[config.mk]
export PLATFORM = ihp-sg13g2
export DESIGN_NAME = nco_bank_tdm_flat
export DESIGN_NICKNAME = d
export VERILOG_FILES = /design/src/rtl/nco_bank_tdm_if.sv /design/src/rtl/nco_bank_tdm.sv /design/src/flat_wrapper.sv
export SDC_FILE = /design/constraint.sdc
export NUM_CORES = 1
export LEC_CHECK = 0
export BUFFER_PORTS_ARGS = -buffer_cell sg13g2_buf_2
export CORE_AREA = 25 25 205 208
export DETAILED_ROUTE_END_ITERATION = 8
export DIE_AREA = 0 0 230 233
export PLACE_DENSITY = 0.78
export SLEW_MARGIN = 25
export SYNTH_ARGS = -nofsm -noshare
export SYNTH_HDL_FRONTEND = slang
export SYNTH_SLANG_ARGS = --single-unit
[constraint.sdc]
create_clock -name CLK -period 14.15 [get_ports CLK]
set_clock_uncertainty 0.05 [all_clocks]
set_input_delay 4.245 -clock CLK [delete_from_list [all_inputs] [get_ports CLK]]
set_output_delay 4.245 -clock CLK [all_outputs]
set_load 0.03 [all_outputs]
[src/rtl/nco_bank_tdm_if.sv]
// Bus bundle for nco_bank_tdm: note inputs from the voice allocator,
// step/wave ROM ports and the mixed sample outputs.
interface nco_bank_tdm_if #(
  parameter int VOICES  = 4,
  parameter int PHASE_W = 16
);
  logic [7*VOICES-1:0] NOTE_NUM;
  logic [7*VOICES-1:0] NOTE_VEL;
  logic [VOICES-1:0]   NOTE_ON;
  logic [6:0]          STEP_ADDR;
  logic [PHASE_W-1:0]  STEP_DATA;
  logic [6:0]          WAVE_PHASE;
  logic [7:0]          WAVE_DATA;
  logic [7:0]          SAMPLE_OUT;
  logic                SAMPLE_VALID;
  logic                OVERRUN;

  modport master (
    output NOTE_NUM, NOTE_VEL, NOTE_ON, STEP_DATA, WAVE_DATA,
    input  STEP_ADDR, WAVE_PHASE, SAMPLE_OUT, SAMPLE_VALID, OVERRUN
  );

  modport slave (
    input  NOTE_NUM, NOTE_VEL, NOTE_ON, STEP_DATA, WAVE_DATA,
    output STEP_ADDR, WAVE_PHASE, SAMPLE_OUT, SAMPLE_VALID, OVERRUN
  );
endinterface

[src/rtl/nco_bank_tdm.sv]
// Time-multiplexed NCO bank: one shared phase/scale/mix datapath walks all
// voices once per sample tick and emits the averaged mix.
module nco_bank_tdm #(
  parameter int VOICES     = 4,
  parameter int PHASE_W    = 16,
  parameter int PRESCALE   = 3125,
  parameter int PRESCALE_W = 12
) (
  input  logic          CLK,
  input  logic          RST_N,
  input  logic          CE,
  nco_bank_tdm_if.slave bus
);
  localparam int VW = $clog2(VOICES);
  localparam int MW = 8 + VW;

  typedef enum logic [2:0] {IDLE, FETCH, ACC, MIX, DONE} state_t;

  state_t              state, state_nx;
  logic [VW-1:0]       voice;
  logic [PHASE_W-1:0]  phase [VOICES];
  logic [VOICES-1:0]   restart;
  logic [VOICES-1:0]   note_q;
  logic [VOICES-1:0]   clr_mask;
  logic [PRESCALE_W-1:0] presc;
  logic [MW-1:0]       mix;
  logic [7:0]          sample_q;
  logic                overrun_q;
  logic                tick;
  logic                last_voice;
  logic                cur_on;
  logic [6:0]          cur_note;
  logic [6:0]          cur_vel;
  logic [PHASE_W-1:0]  next_phase;
  logic [14:0]         prod;
  logic [7:0]          scaled;
  logic [6:0]          step_addr;
  logic [6:0]          wave_phase;
  logic                sample_valid;

  always_comb begin
    tick       = CE && (presc == PRESCALE_W'(PRESCALE - 1));
    last_voice = (voice == VW'(VOICES - 1));
    cur_on     = bus.NOTE_ON[voice];
    cur_note   = bus.NOTE_NUM[7*voice +: 7];
    cur_vel    = bus.NOTE_VEL[7*voice +: 7];
    next_phase = (restart[voice] ? '0 : phase[voice]) + bus.STEP_DATA;
    prod       = 15'(bus.WAVE_DATA) * 15'(cur_vel);
    scaled     = cur_on ? 8'(prod >> 7) : '0;
    clr_mask   = (state == ACC) ? (VOICES'(1) << voice) : '0;
  end

  always_ff @(posedge CLK or negedge RST_N) begin
    if (!RST_N) state <= IDLE;
    else if (CE) state <= state_nx;
  end

  always_comb begin
    state_nx = state;
    case (state)
      IDLE:    if (tick) state_nx = FETCH;
      FETCH:   state_nx = ACC;
      ACC:     state_nx = MIX;
      MIX:     state_nx = last_voice ? DONE : FETCH;
      DONE:    state_nx = IDLE;
      default: state_nx = IDLE;
    endcase
  end

  // ROM addresses are only meaningful in their slots; zero elsewhere.
  always_comb begin
    step_addr    = '0;
    wave_phase   = '0;
    sample_valid = 1'b0;
    case (state)
      FETCH:   step_addr = cur_note;
      ACC:     wave_phase = next_phase[PHASE_W-1 -: 7];
      DONE:    sample_valid = 1'b1;
      default: ;
    endcase
  end

  always_ff @(posedge CLK or negedge RST_N) begin
    if (!RST_N) begin
      presc     <= '0;
      note_q    <= '0;
      restart   <= '0;
      voice     <= '0;
      mix       <= '0;
      sample_q  <= '0;
      overrun_q <= 1'b0;
      for (int unsigned i = 0; i < VOICES; i++) phase[i] <= '0;
    end else if (CE) begin
      presc  <= tick ? '0 : presc + 1'b1;
      note_q <= bus.NOTE_ON;
      // A rise landing on the voice's own ACC slot survives to the next frame.
      restart <= (restart & ~clr_mask) | (bus.NOTE_ON & ~note_q);
      if (tick && state != IDLE) overrun_q <= 1'b1;
      case (state)
        IDLE: if (tick) begin
          voice <= '0;
          mix   <= '0;
        end
        ACC: if (cur_on) phase[voice] <= next_phase;
        MIX: begin
          mix <= mix + MW'(scaled);
          if (!last_voice) voice <= voice + 1'b1;
        end
        DONE: sample_q <= mix[MW-1 -: 8];
        default: ;
      endcase
    end
  end

  assign bus.STEP_ADDR    = step_addr;
  assign bus.WAVE_PHASE   = wave_phase;
  assign bus.SAMPLE_OUT   = sample_q;
  assign bus.SAMPLE_VALID = sample_valid;
  assign bus.OVERRUN      = overrun_q;
endmodule

[src/flat_wrapper.sv]
// flat-port wrapper written by rule: the top's interface ports become plain ports
module nco_bank_tdm_flat 
#(
  parameter int VOICES     = 4,
  parameter int PHASE_W    = 16,
  parameter int PRESCALE   = 3125,
  parameter int PRESCALE_W = 12
)
  (CLK, RST_N, CE, bus_NOTE_NUM, bus_NOTE_VEL, bus_NOTE_ON, bus_STEP_DATA, bus_WAVE_DATA, bus_STEP_ADDR, bus_WAVE_PHASE, bus_SAMPLE_OUT, bus_SAMPLE_VALID, bus_OVERRUN);
  nco_bank_tdm_if #(.VOICES(VOICES), .PHASE_W(PHASE_W)) bus_i ();
  input  logic CLK;
  input  logic RST_N;
  input  logic CE;
  input wire logic [$bits(bus_i.NOTE_NUM)-1:0] bus_NOTE_NUM;
  input wire logic [$bits(bus_i.NOTE_VEL)-1:0] bus_NOTE_VEL;
  input wire logic [$bits(bus_i.NOTE_ON)-1:0] bus_NOTE_ON;
  input wire logic [$bits(bus_i.STEP_DATA)-1:0] bus_STEP_DATA;
  input wire logic [$bits(bus_i.WAVE_DATA)-1:0] bus_WAVE_DATA;
  output wire logic [$bits(bus_i.STEP_ADDR)-1:0] bus_STEP_ADDR;
  output wire logic [$bits(bus_i.WAVE_PHASE)-1:0] bus_WAVE_PHASE;
  output wire logic [$bits(bus_i.SAMPLE_OUT)-1:0] bus_SAMPLE_OUT;
  output wire logic [$bits(bus_i.SAMPLE_VALID)-1:0] bus_SAMPLE_VALID;
  output wire logic [$bits(bus_i.OVERRUN)-1:0] bus_OVERRUN;
  assign bus_i.NOTE_NUM = bus_NOTE_NUM;
  assign bus_i.NOTE_VEL = bus_NOTE_VEL;
  assign bus_i.NOTE_ON = bus_NOTE_ON;
  assign bus_i.STEP_DATA = bus_STEP_DATA;
  assign bus_i.WAVE_DATA = bus_WAVE_DATA;
  assign bus_STEP_ADDR = bus_i.STEP_ADDR;
  assign bus_WAVE_PHASE = bus_i.WAVE_PHASE;
  assign bus_SAMPLE_OUT = bus_i.SAMPLE_OUT;
  assign bus_SAMPLE_VALID = bus_i.SAMPLE_VALID;
  assign bus_OVERRUN = bus_i.OVERRUN;
  nco_bank_tdm #(.VOICES(VOICES), .PHASE_W(PHASE_W), .PRESCALE(PRESCALE), .PRESCALE_W(PRESCALE_W)) u_core (.CLK(CLK), .RST_N(RST_N), .CE(CE), .bus(bus_i));
endmodule
; ---- After elaboration in Yosys (flattened, before gate mapping)
; Index checks and enable logic that the tools add are counted.
; W data, S select, Z words.
[op_classes]
bitwise_logic = 6
n_shift = 3
n_reduce_logical = 12
n_mul = 2
order_cmp = 3
n_addsub = 4
n_mux = 25
eq_ne = 8
[op_table]
columns = op, count
row1 = $bwmux W64, 1
row2 = $mux W16, 4
row3 = $shiftx A28 B6 Y7, 2
row4 = $bmux W16 S2, 1
row5 = $demux W16 S2, 1
row6 = $pmux W10 S2, 1
row7 = $add A16 B16 Y16, 1
row8 = $mul A8 B7 Y15, 1
row9 = $mux W7, 2
row10 = $add A12 B1 Y12 const B, 1
row11 = $eq A12 B12 Y1 const B, 1
row12 = $mux W12, 1
row13 = $pmux W3 S4, 1
row14 = $add A10 B8 Y10, 1
row15 = $mux W10, 1
row16 = $and A4 B4 Y4, 2
row17 = $mux W8, 1
row18 = $not A4 Y4, 2
row19 = $eq A3 B2 Y1 const B, 2
row20 = $mux W3, 2
row21 = $reduce_and A2 Y1, 3
row22 = $reduce_and A3 Y1, 2
row23 = $mul A3 B2 Y5 const A, 1
row24 = $bmux W1 S2, 2
row25 = other kinds (21), 26
[totals]
inputBits = 87
regBits = 108
out_inout_bits = 24
elab_cells = 75

; ---- Logic depth before layout (Yosys ltp)
; Gate-level depths: netlist (run 1).
[depth]
depth_word = 7
depth_mapped = 30
depth_no_buf = 23

; ---- Worst setup path before layout (run 1)
; Ideal clock, no wire load.
[synth_timing]
path_type = input port to output port
from = in bus_STEP_DATA[0]
to = out bus_WAVE_PHASE[6]
arrival_ns = 6.718
cell_stages = 22
path_slack_ns = 3.137
n_path_buf = 0
path_cell_list = a21oi_1 > o21ai_1 > nor2b_1 > a21oi_1 > o21ai_1 > a21o_1 > o21ai_1 > o21ai_1 > a21o_1 > o21ai_1 > a21oi_1 > o21ai_1 > a21oi_1 > a21oi_1 > or2_1 > nand2_1 > a21oi_1 > a21oi_1 > a21o_1 > nand3_1 > xnor2_1 > nor2_1
[synth_via]
elab_chain_len = 2
[synth_rtl]
columns = item, line_no
row1 = from (decl), flat_wrapper.sv:17  ; input wire logic [$bits(bus_i.STEP_DATA)-1:0] bus_STEP_DATA;
row2 = $add A16 B16 Y16, nco_bank_tdm.sv:47  ; next_phase = (restart[voice] ? '0 : phase[voice]) + bus.STEP_DATA;
row3 = $mux W7, nco_bank_tdm.sv:75  ; case (state)
row4 = to (decl), flat_wrapper.sv:20  ; output wire logic [$bits(bus_i.WAVE_PHASE)-1:0] bus_WAVE_PHASE;
; No other way between the ends.

; ---- Worst setup path after layout (run 1)
; Same ends and word-level chain as after synthesis.

==> results of run 1 <==
==> cell usage after synthesis, types with 4 or more instances <==
library cell    n
a21o_1         24
a21oi_1        51
a221oi_1        7
a22oi_1        22
and2_1         39
and3_1          5
and4_1          6
buf_1          55
buf_2          10
buf_4           4
buf_8           8
dfrbpq_1      108
inv_1          41
mux2_1         70
mux4_1         32
nand2_1       133
nand2_2         6
nand2b_1       18
nand3_1        41
nand4_1        15
nor2_1         52
nor2b_1        30
nor3_1         16
nor4_1          9
o21ai_1       116
or2_1          18
or3_1           5
xnor2_1        79
xor2_1         17
==> metrics by stage <==
| stage | hold slack, ns | cells | power (W) |
|---|---|---|---|
| after global routing | 0.229 | 1164 | 0.00183 |
| after global placement | 0.213 | 1143 | 0.00142 |
| after floorplan | 0.207 | 1050 | 0.00131 |
| after detailed placement | 0.217 | 1143 | 0.00145 |
| after CTS | 0.219 | 1164 | 0.00171 |
| final | 0.221 | 1164 | 0.00171 |
==> worst reg2reg max path, stage delays in order, from the launching register on <==
cell and delay (ns):
dfrbpq_1 0.37, buf_1 0.31, buf_1 0.29, mux4_1 0.42, buf_1 0.19, inv_1 0.14, a21oi_1 0.06, a221oi_1 0.42
nor3_1 0.12, nor4_1 0.20, nand4_1 0.37, a221oi_1 0.30, nand2_1 0.15, xnor2_1 0.12, nand3_1 0.14, nand4_1 0.10
nand3_1 0.20, o21ai_1 0.17, nand3_1 0.20, nand3_1 0.09, a21oi_1 0.08, o21ai_1 0.09, a21o_1 0.10, nand4_1 0.21
a22oi_1 0.22, o21ai_1 0.10, a21o_1 0.12
==> logic make-up after synthesis <==
logic type                synth area share [%]
AOI/OAI and AO/OA                         14.0
xor gates and xnor gates                  8.78
buffers and inverters                     6.33
DFF                                       33.3
muxes                                     16.1
and+or+nand+nor                           21.5
==> flip-flops by register name, indices dropped and copies added, names as in the netlist <==
name / cells
u_core.state: 3
u_core.bus.OVERRUN: 1
u_core.phase: 64
u_core.mix: 10
u_core.voice: 2
u_core.restart: 4
u_core.note_q: 4
u_core.presc: 12
u_core.bus.SAMPLE_OUT: 8
==> final cells by class <==
cell class	instances	share of cell area, %
Inverter	41	1.29
Timing Repair Buffer	171	8.33
Clock buffer	17	4.33
Sequential cell	108	30.6
Multi-Input combinational cell	823	55.4
Clock inverter	4	0.126
==> final timing paths <==
| path | startpoint | end | cells after the start |
|---|---|---|---|
| max | bus_STEP_DATA[0] | bus_WAVE_PHASE[6] | 24 |
| min | u_core.note_q[1]$_DFFE_PN0P_ | u_core.restart[1]$_DFFE_PN0P_ | 1 |
| max reg2reg | u_core.voice[1]$_DFFE_PN0P_ | u_core.mix[8]$_DFFE_PN0P_ | 26 |
| min reg2reg | u_core.note_q[1]$_DFFE_PN0P_ | u_core.restart[1]$_DFFE_PN0P_ | 1 |
| max in group asynchronous | RST_N | u_core.state[1]$_DFFE_PN0P_ | 5 |
| min in group asynchronous | RST_N | u_core.phase[62]$_DFFE_PN0P_ | 1 |
==> power groups by stage <==
stage | sequential (W) | combinational [W] | clock (W)
after floorplan | 0.000568 | 0.000741 | 0
after global placement | 0.000576 | 0.000847 | 0
after detailed placement | 0.000579 | 0.000870 | 0
after CTS | 0.000576 | 0.000877 | 0.000258
after global routing | 0.000583 | 0.000974 | 0.000269
final | 0.000576 | 0.000879 | 0.000255
==> per-layer routing <==
| layer | track usage (%) | vias to the layer above |
|---|---|---|
| Metal5 | 0 | - |
| Metal4 | 0 | 2 |
| Metal3 | 11.4 | 114 |
| Metal2 | 19.9 | 3445 |
| Metal1 | - | 3984 |
==> results.sh, run 1 <==
export IMPL_slowest_delay_ns=0.20
export IMPL_place_ws_ns=2.69
export IMPL_clock_sinks=108
export IMPL_final_cell_mix="133 x nand2_1, 116 x o21ai_1, 110 x buf_2"
export IMPL_syn2layout_area_growth_pct=9.01
export IMPL_irDropWorstVdd_uv=3540
export IMPL_die_w_um=230
export IMPL_groute_usage_overall_pct=7.60
export IMPL_netlist_instances=1050
export IMPL_synth_flop_cell="dfrbpq_1"
export IMPL_syn_avg_cell_area_sq_um=15.1
export IMPL_layout_commonest_cell="nand2_1"
export IMPL_grt_ovfl_total=0
export IMPL_nNetsFinal=1249
export IMPL_vias=7545
export IMPL_p_seq_share_pct=33.7
export IMPL_nWellTaps=0
export IMPL_drive_gt1_share_pct=12.1
export IMPL_firstDrtPassIters=4
export IMPL_synth_seq_area_share_pct=33.3
export IMPL_reg2reg_setup_slack_ns=8.68
export IMPL_io_pins=111
export IMPL_maxCapViolCount=0
export IMPL_post_route_period_util_pct=81.2
export IMPL_cts_hold_repair_buffers=0
export IMPL_fin_ws_ns=2.66
export IMPL_violations="max-fanout violations"
export IMPL_grt_pass1_vias=7656
export IMPL_utilization_pct=53.1
export IMPL_crit_path_end_kind="output pin"
export IMPL_drc=0
export IMPL_min_path_type="flop to flop"
export IMPL_crit_arrival_ns=7.20
export IMPL_cts_path_max_buffers=2
export IMPL_status="finished, violations left"
export IMPL_hold_viol=0
export IMPL_n_antenna_cell=0
export IMPL_cts_resized=0
export IMPL_rsz0062_at_grt="false"
export IMPL_critical_path_cell_chain="buf_2 -> a21oi_1 -> o21ai_1 -> nor2b_1 -> a21oi_1 -> o21ai_1 -> a21o_1 -> o21ai_1 -> o21ai_1 -> a21o_1 -> o21ai_1 -> a21oi_1 -> o21ai_1 -> a21oi_1 -> a21oi_1 -> or2_1 -> nand2_1 -> a21oi_1 -> a21oi_1 -> a21o_1 -> nand3_1 -> xnor2_1 -> nor2_1 -> buf_2"
export IMPL_highest_layer="Metal5"
export IMPL_drv_slew=0
export IMPL_wl_metal2_mm=17.2
export IMPL_p_per_area_nw_per_um2=98.8
export IMPL_synth_top_cell_by_area="dfrbpq_1"
export IMPL_clock_fmax_mhz=87.0
export IMPL_start_util_pct=48.7
export IMPL_seqCellArea_sq_um=5290
export IMPL_gp_congestion=0.521
export IMPL_crit_buf_inv=2
export IMPL_placed_area_sq_um=16500
export IMPL_slew_headroom_pct=79.1
export IMPL_critPathKind="primary input to output pin"
export IMPL_tightest_slew_ns=0.524
export IMPL_crit_required_ns=9.85
export IMPL_metal3WireLength_mm=12.7
export IMPL_clk_pin_slew_worst_paths_ns=0.03
export IMPL_design_die_area_sq_um=53600
export IMPL_start_kind="primary input"
export IMPL_yosys_warnings=1
export IMPL_synth_cell_types=36
export IMPL_netlist_top_cells_area="dfrbpq_1 33%, mux2_1 8.0%, mux4_1 7.7%"
export IMPL_intPower_w=0.00108
export IMPL_synth_seq_cells=108
export IMPL_portBuffers=110
export IMPL_grt_max_degree=17
export IMPL_cts_made_buffers=17
export IMPL_switching_share_pct=36.7
export IMPL_post_drt_wl_per_cell_um=26.3
export IMPL_crit_fanout=5
export IMPL_clk_latency_ns=0.29
export IMPL_route_metal4_wl_um=607
export IMPL_cp_top_family="compound AO/OA/AOI/OAI gates"
export IMPL_combPwrFrac_pct=51.4
export IMPL_switchingPower_w=0.000628
export IMPL_antenna_found_initial=0
export IMPL_vias_per_cell=6.48
export IMPL_n_fill_cell=1824
export IMPL_mappedNetlistArea_sq_um=15900
export IMPL_slowest_stage="nor2b_1"
export IMPL_timing_final_crit_period_ns=11.49
export IMPL_fp_coreArea_sq_um=32600
export IMPL_post_cts_setup_buffers=0
export IMPL_multi_input_area_sq_um=9580
export IMPL_htreeDepth=4
export IMPL_clock_root_buffer="buf_8"
export IMPL_rows=48
export IMPL_final_cell_area_sq_um=17300
export IMPL_fin_tns_setup_ns=0
export IMPL_hpwlAfterDp_mm=24.7
export IMPL_synth_fp_nets=1137
export IMPL_drtIter0Drc=362
export IMPL_p_leak_nw=1060
export IMPL_synth_top_area_share_pct=33.3
export IMPL_dieHeight_um=233
export IMPL_grt_pass1_wl_mm=49.0
export IMPL_tritoncts="done"
export IMPL_p_clk_share_pct=14.9
export IMPL_wirelength_mm=30.6
export IMPL_drv_fanout=1
export IMPL_final_setup_viol_count=0
export IMPL_path_common_cell="a21oi_1"
export IMPL_final_antenna_net_count=0
Note: power is estimated with default switching activity, not from simulation.
==> run 2: changes to the inputs <==
Clock period 14.15 ns to 11.3 ns, I/O delays scaled along.
==> results.sh, run 2 (synthesis gave the netlist of run 1 again) <==
export IMPL_status="finished, violations left"
export IMPL_violations="max-fanout violations"
export IMPL_startpoint="bus_STEP_DATA[0]"
export IMPL_fin_ws_ns=1.52
export IMPL_place_ws_ns=1.53
export IMPL_antenna_found_initial=0
export IMPL_post_drt_wl_per_cell_um=25.7
export IMPL_worstReg2RegEnd="u_core.mix[8]$_DFFE_PN0P_"
export IMPL_largestRegisters="u_core.phase: 64 flops, u_core.presc: 12 flops, u_core.mix: 10 flops"
export IMPL_vias=7521
export IMPL_nNetsFinal=1248
export IMPL_placed_cells=1142
export IMPL_tritoncts="done"
export IMPL_min_path_type="flop to flop"
export IMPL_start_kind="primary input"
export IMPL_drv_fanout=1
export IMPL_seqCellArea_sq_um=5290
export IMPL_crit_path_end_kind="output pin"
export IMPL_post_cts_setup_buffers=0
export IMPL_crit_fanout=5
export IMPL_wirelength_mm=29.9
export IMPL_fin_tns_setup_ns=0
export IMPL_path_common_cell="a21oi_1"
export IMPL_reg2reg_setup_slack_ns=6.04
export IMPL_final_antenna_net_count=0
export IMPL_final_cells=1163
export IMPL_clock_root_buffer="buf_8"
export IMPL_io_pins=111
export IMPL_n_fill_cell=1806
export IMPL_endpoint="bus_WAVE_PHASE[6]"
export IMPL_tightest_slew_ns=0.485
export IMPL_clk_pin_slew_worst_paths_ns=0.03
export IMPL_grt_max_degree=17
export IMPL_clock_sinks=108
export IMPL_highest_layer="Metal5"
export IMPL_cts_made_buffers=17
export IMPL_p_per_area_nw_per_um2=123
export IMPL_timing_final_crit_period_ns=9.78
export IMPL_rsz0062_at_grt="false"
export IMPL_syn2layout_area_growth_pct=8.96
export IMPL_multi_input_area_sq_um=9580
export IMPL_placed_area_sq_um=16500
export IMPL_final_cell_area_sq_um=17300
export IMPL_cts_path_max_buffers=2
export IMPL_critical_path_cell_chain="buf_2 -> a21oi_1 -> o21ai_1 -> nor2b_1 -> a21oi_1 -> o21ai_1 -> a21o_1 -> o21ai_1 -> o21ai_1 -> a21o_1 -> o21ai_1 -> a21oi_1 -> o21ai_1 -> a21oi_1 -> a21oi_1 -> or2_1 -> nand2_1 -> a21oi_1 -> a21oi_1 -> a21o_1 -> nand3_1 -> xnor2_1 -> nor2_1 -> buf_2"
export IMPL_cts_hold_repair_buffers=0
export IMPL_die_w_um=230
export IMPL_hpwlAfterDp_mm=24.2
export IMPL_slowest_delay_ns=0.21
export IMPL_slowest_stage="nor2b_1"
export IMPL_hold_viol=0
export IMPL_post_route_period_util_pct=86.6
export IMPL_holdWs_ns=0.219
export IMPL_portBuffers=110
export IMPL_p_leak_nw=1060
export IMPL_dieHeight_um=233
export IMPL_critPathKind="primary input to output pin"
export IMPL_rr_worst_depth=26
export IMPL_groute_usage_overall_pct=7.34
export IMPL_crit_buf_inv=2
export IMPL_vias_per_cell=6.47
export IMPL_grt_ovfl_total=0
export IMPL_start_util_pct=48.7
export IMPL_wl_metal2_mm=16.8
export IMPL_route_metal4_wl_um=641
export IMPL_drv_slew=0
export IMPL_rows=48
export IMPL_grt_pass1_vias=7595
export IMPL_final_cell_mix="133 x nand2_1, 116 x o21ai_1, 110 x buf_2"
export IMPL_regMostFlops="u_core.phase"
export IMPL_crit_required_ns=7.86
export IMPL_design_die_area_sq_um=53600
export IMPL_gp_congestion=0.522
export IMPL_slew_headroom_pct=80.7
export IMPL_largest_reg_flops=64
export IMPL_drive_gt1_share_pct=12.1
export IMPL_drtIter0Drc=476
export IMPL_grt_pass1_wl_mm=47.5
export IMPL_metal3WireLength_mm=12.5
export IMPL_path_depth=24
export IMPL_nWellTaps=0
export IMPL_cts_resized=0
export IMPL_firstDrtPassIters=5
export IMPL_maxCapViolCount=0
export IMPL_irDropWorstVdd_uv=1710
export IMPL_clock_fmax_mhz=102
export IMPL_crit_arrival_ns=6.34
export IMPL_cp_top_family="compound AO/OA/AOI/OAI gates"
export IMPL_htreeDepth=4
export IMPL_n_antenna_cell=0
export IMPL_clk_latency_ns=0.30
export IMPL_layout_commonest_cell="nand2_1"
export IMPL_final_setup_viol_count=0
export IMPL_fp_coreArea_sq_um=32600
export IMPL_drc=0
export IMPL_r2r_start="u_core.voice[0]$_DFFE_PN0P_"
## run 2: cell types whose count changed in the layout (fill, tap and decap cells not counted)
cell and change:
buf_1 -1
## run 2: worst register-to-register path, delay by kind of cell, from the launching register on
| family | cells | stage delay [ns] |
|---|---|---|
| multiplexers | 1 | 0.33 |
| buffers and inverters | 4 | 0.89 |
| AND/OR/NAND/NOR | 10 | 1.80 |
| AO/OA/AOI/OAI | 10 | 1.67 |
| flip-flops | 1 | 0.30 |
| XOR/XNOR | 1 | 0.13 |
## run 2: per-stage QoR
stage                     total power [W]  utilization (%)
after floorplan                   0.00164                -
after global routing              0.00228             53.1
final                             0.00213             53.1
after global placement            0.00178             50.7
after CTS                         0.00214             53.1
after detailed placement          0.00181             50.7
## run 2: worst min path at each step
stage,endpoint,startpoint,slack (ns),cells past startpoint
6_report,u_core.restart[2]$_DFFE_PN0P_,u_core.note_q[2]$_DFFE_PN0P_,0.22,1
5_1_grt,u_core.restart[2]$_DFFE_PN0P_,u_core.note_q[2]$_DFFE_PN0P_,0.23,1
4_1_cts,u_core.restart[2]$_DFFE_PN0P_,u_core.note_q[2]$_DFFE_PN0P_,0.21,1
3_5_place_dp,u_core.restart[2]$_DFFE_PN0P_,u_core.note_q[2]$_DFFE_PN0P_,0.21,1
3_3_place_gp,u_core.restart[2]$_DFFE_PN0P_,u_core.note_q[2]$_DFFE_PN0P_,0.21,1
2_1_floorplan,u_core.restart[0]$_DFFE_PN0P_,u_core.note_q[0]$_DFFE_PN0P_,0.21,1
## run 2: per-layer routing
metal,track usage (%),vias up
Metal3,11.1,129
Metal5,0,-
Metal1,-,3980
Metal4,0,2
Metal2,19.0,3410
## run 2: cell type report
| class | count | area share, % |
|---|---|---|
| clock buffer | 17 | 4.33 |
| multi-input combinational | 823 | 55.4 |
| inverter | 41 | 1.29 |
| timing repair buffer | 170 | 8.29 |
| sequential | 108 | 30.6 |
| clock inverter | 4 | 0.126 |
## run 2: report_power, final
part           switching (W)  internal, W  total, W
clock               0.000104     0.000213  0.000318
sequential         0.0000497     0.000670  0.000719
combinational       0.000625     0.000471   0.00110
total               0.000779      0.00135   0.00213
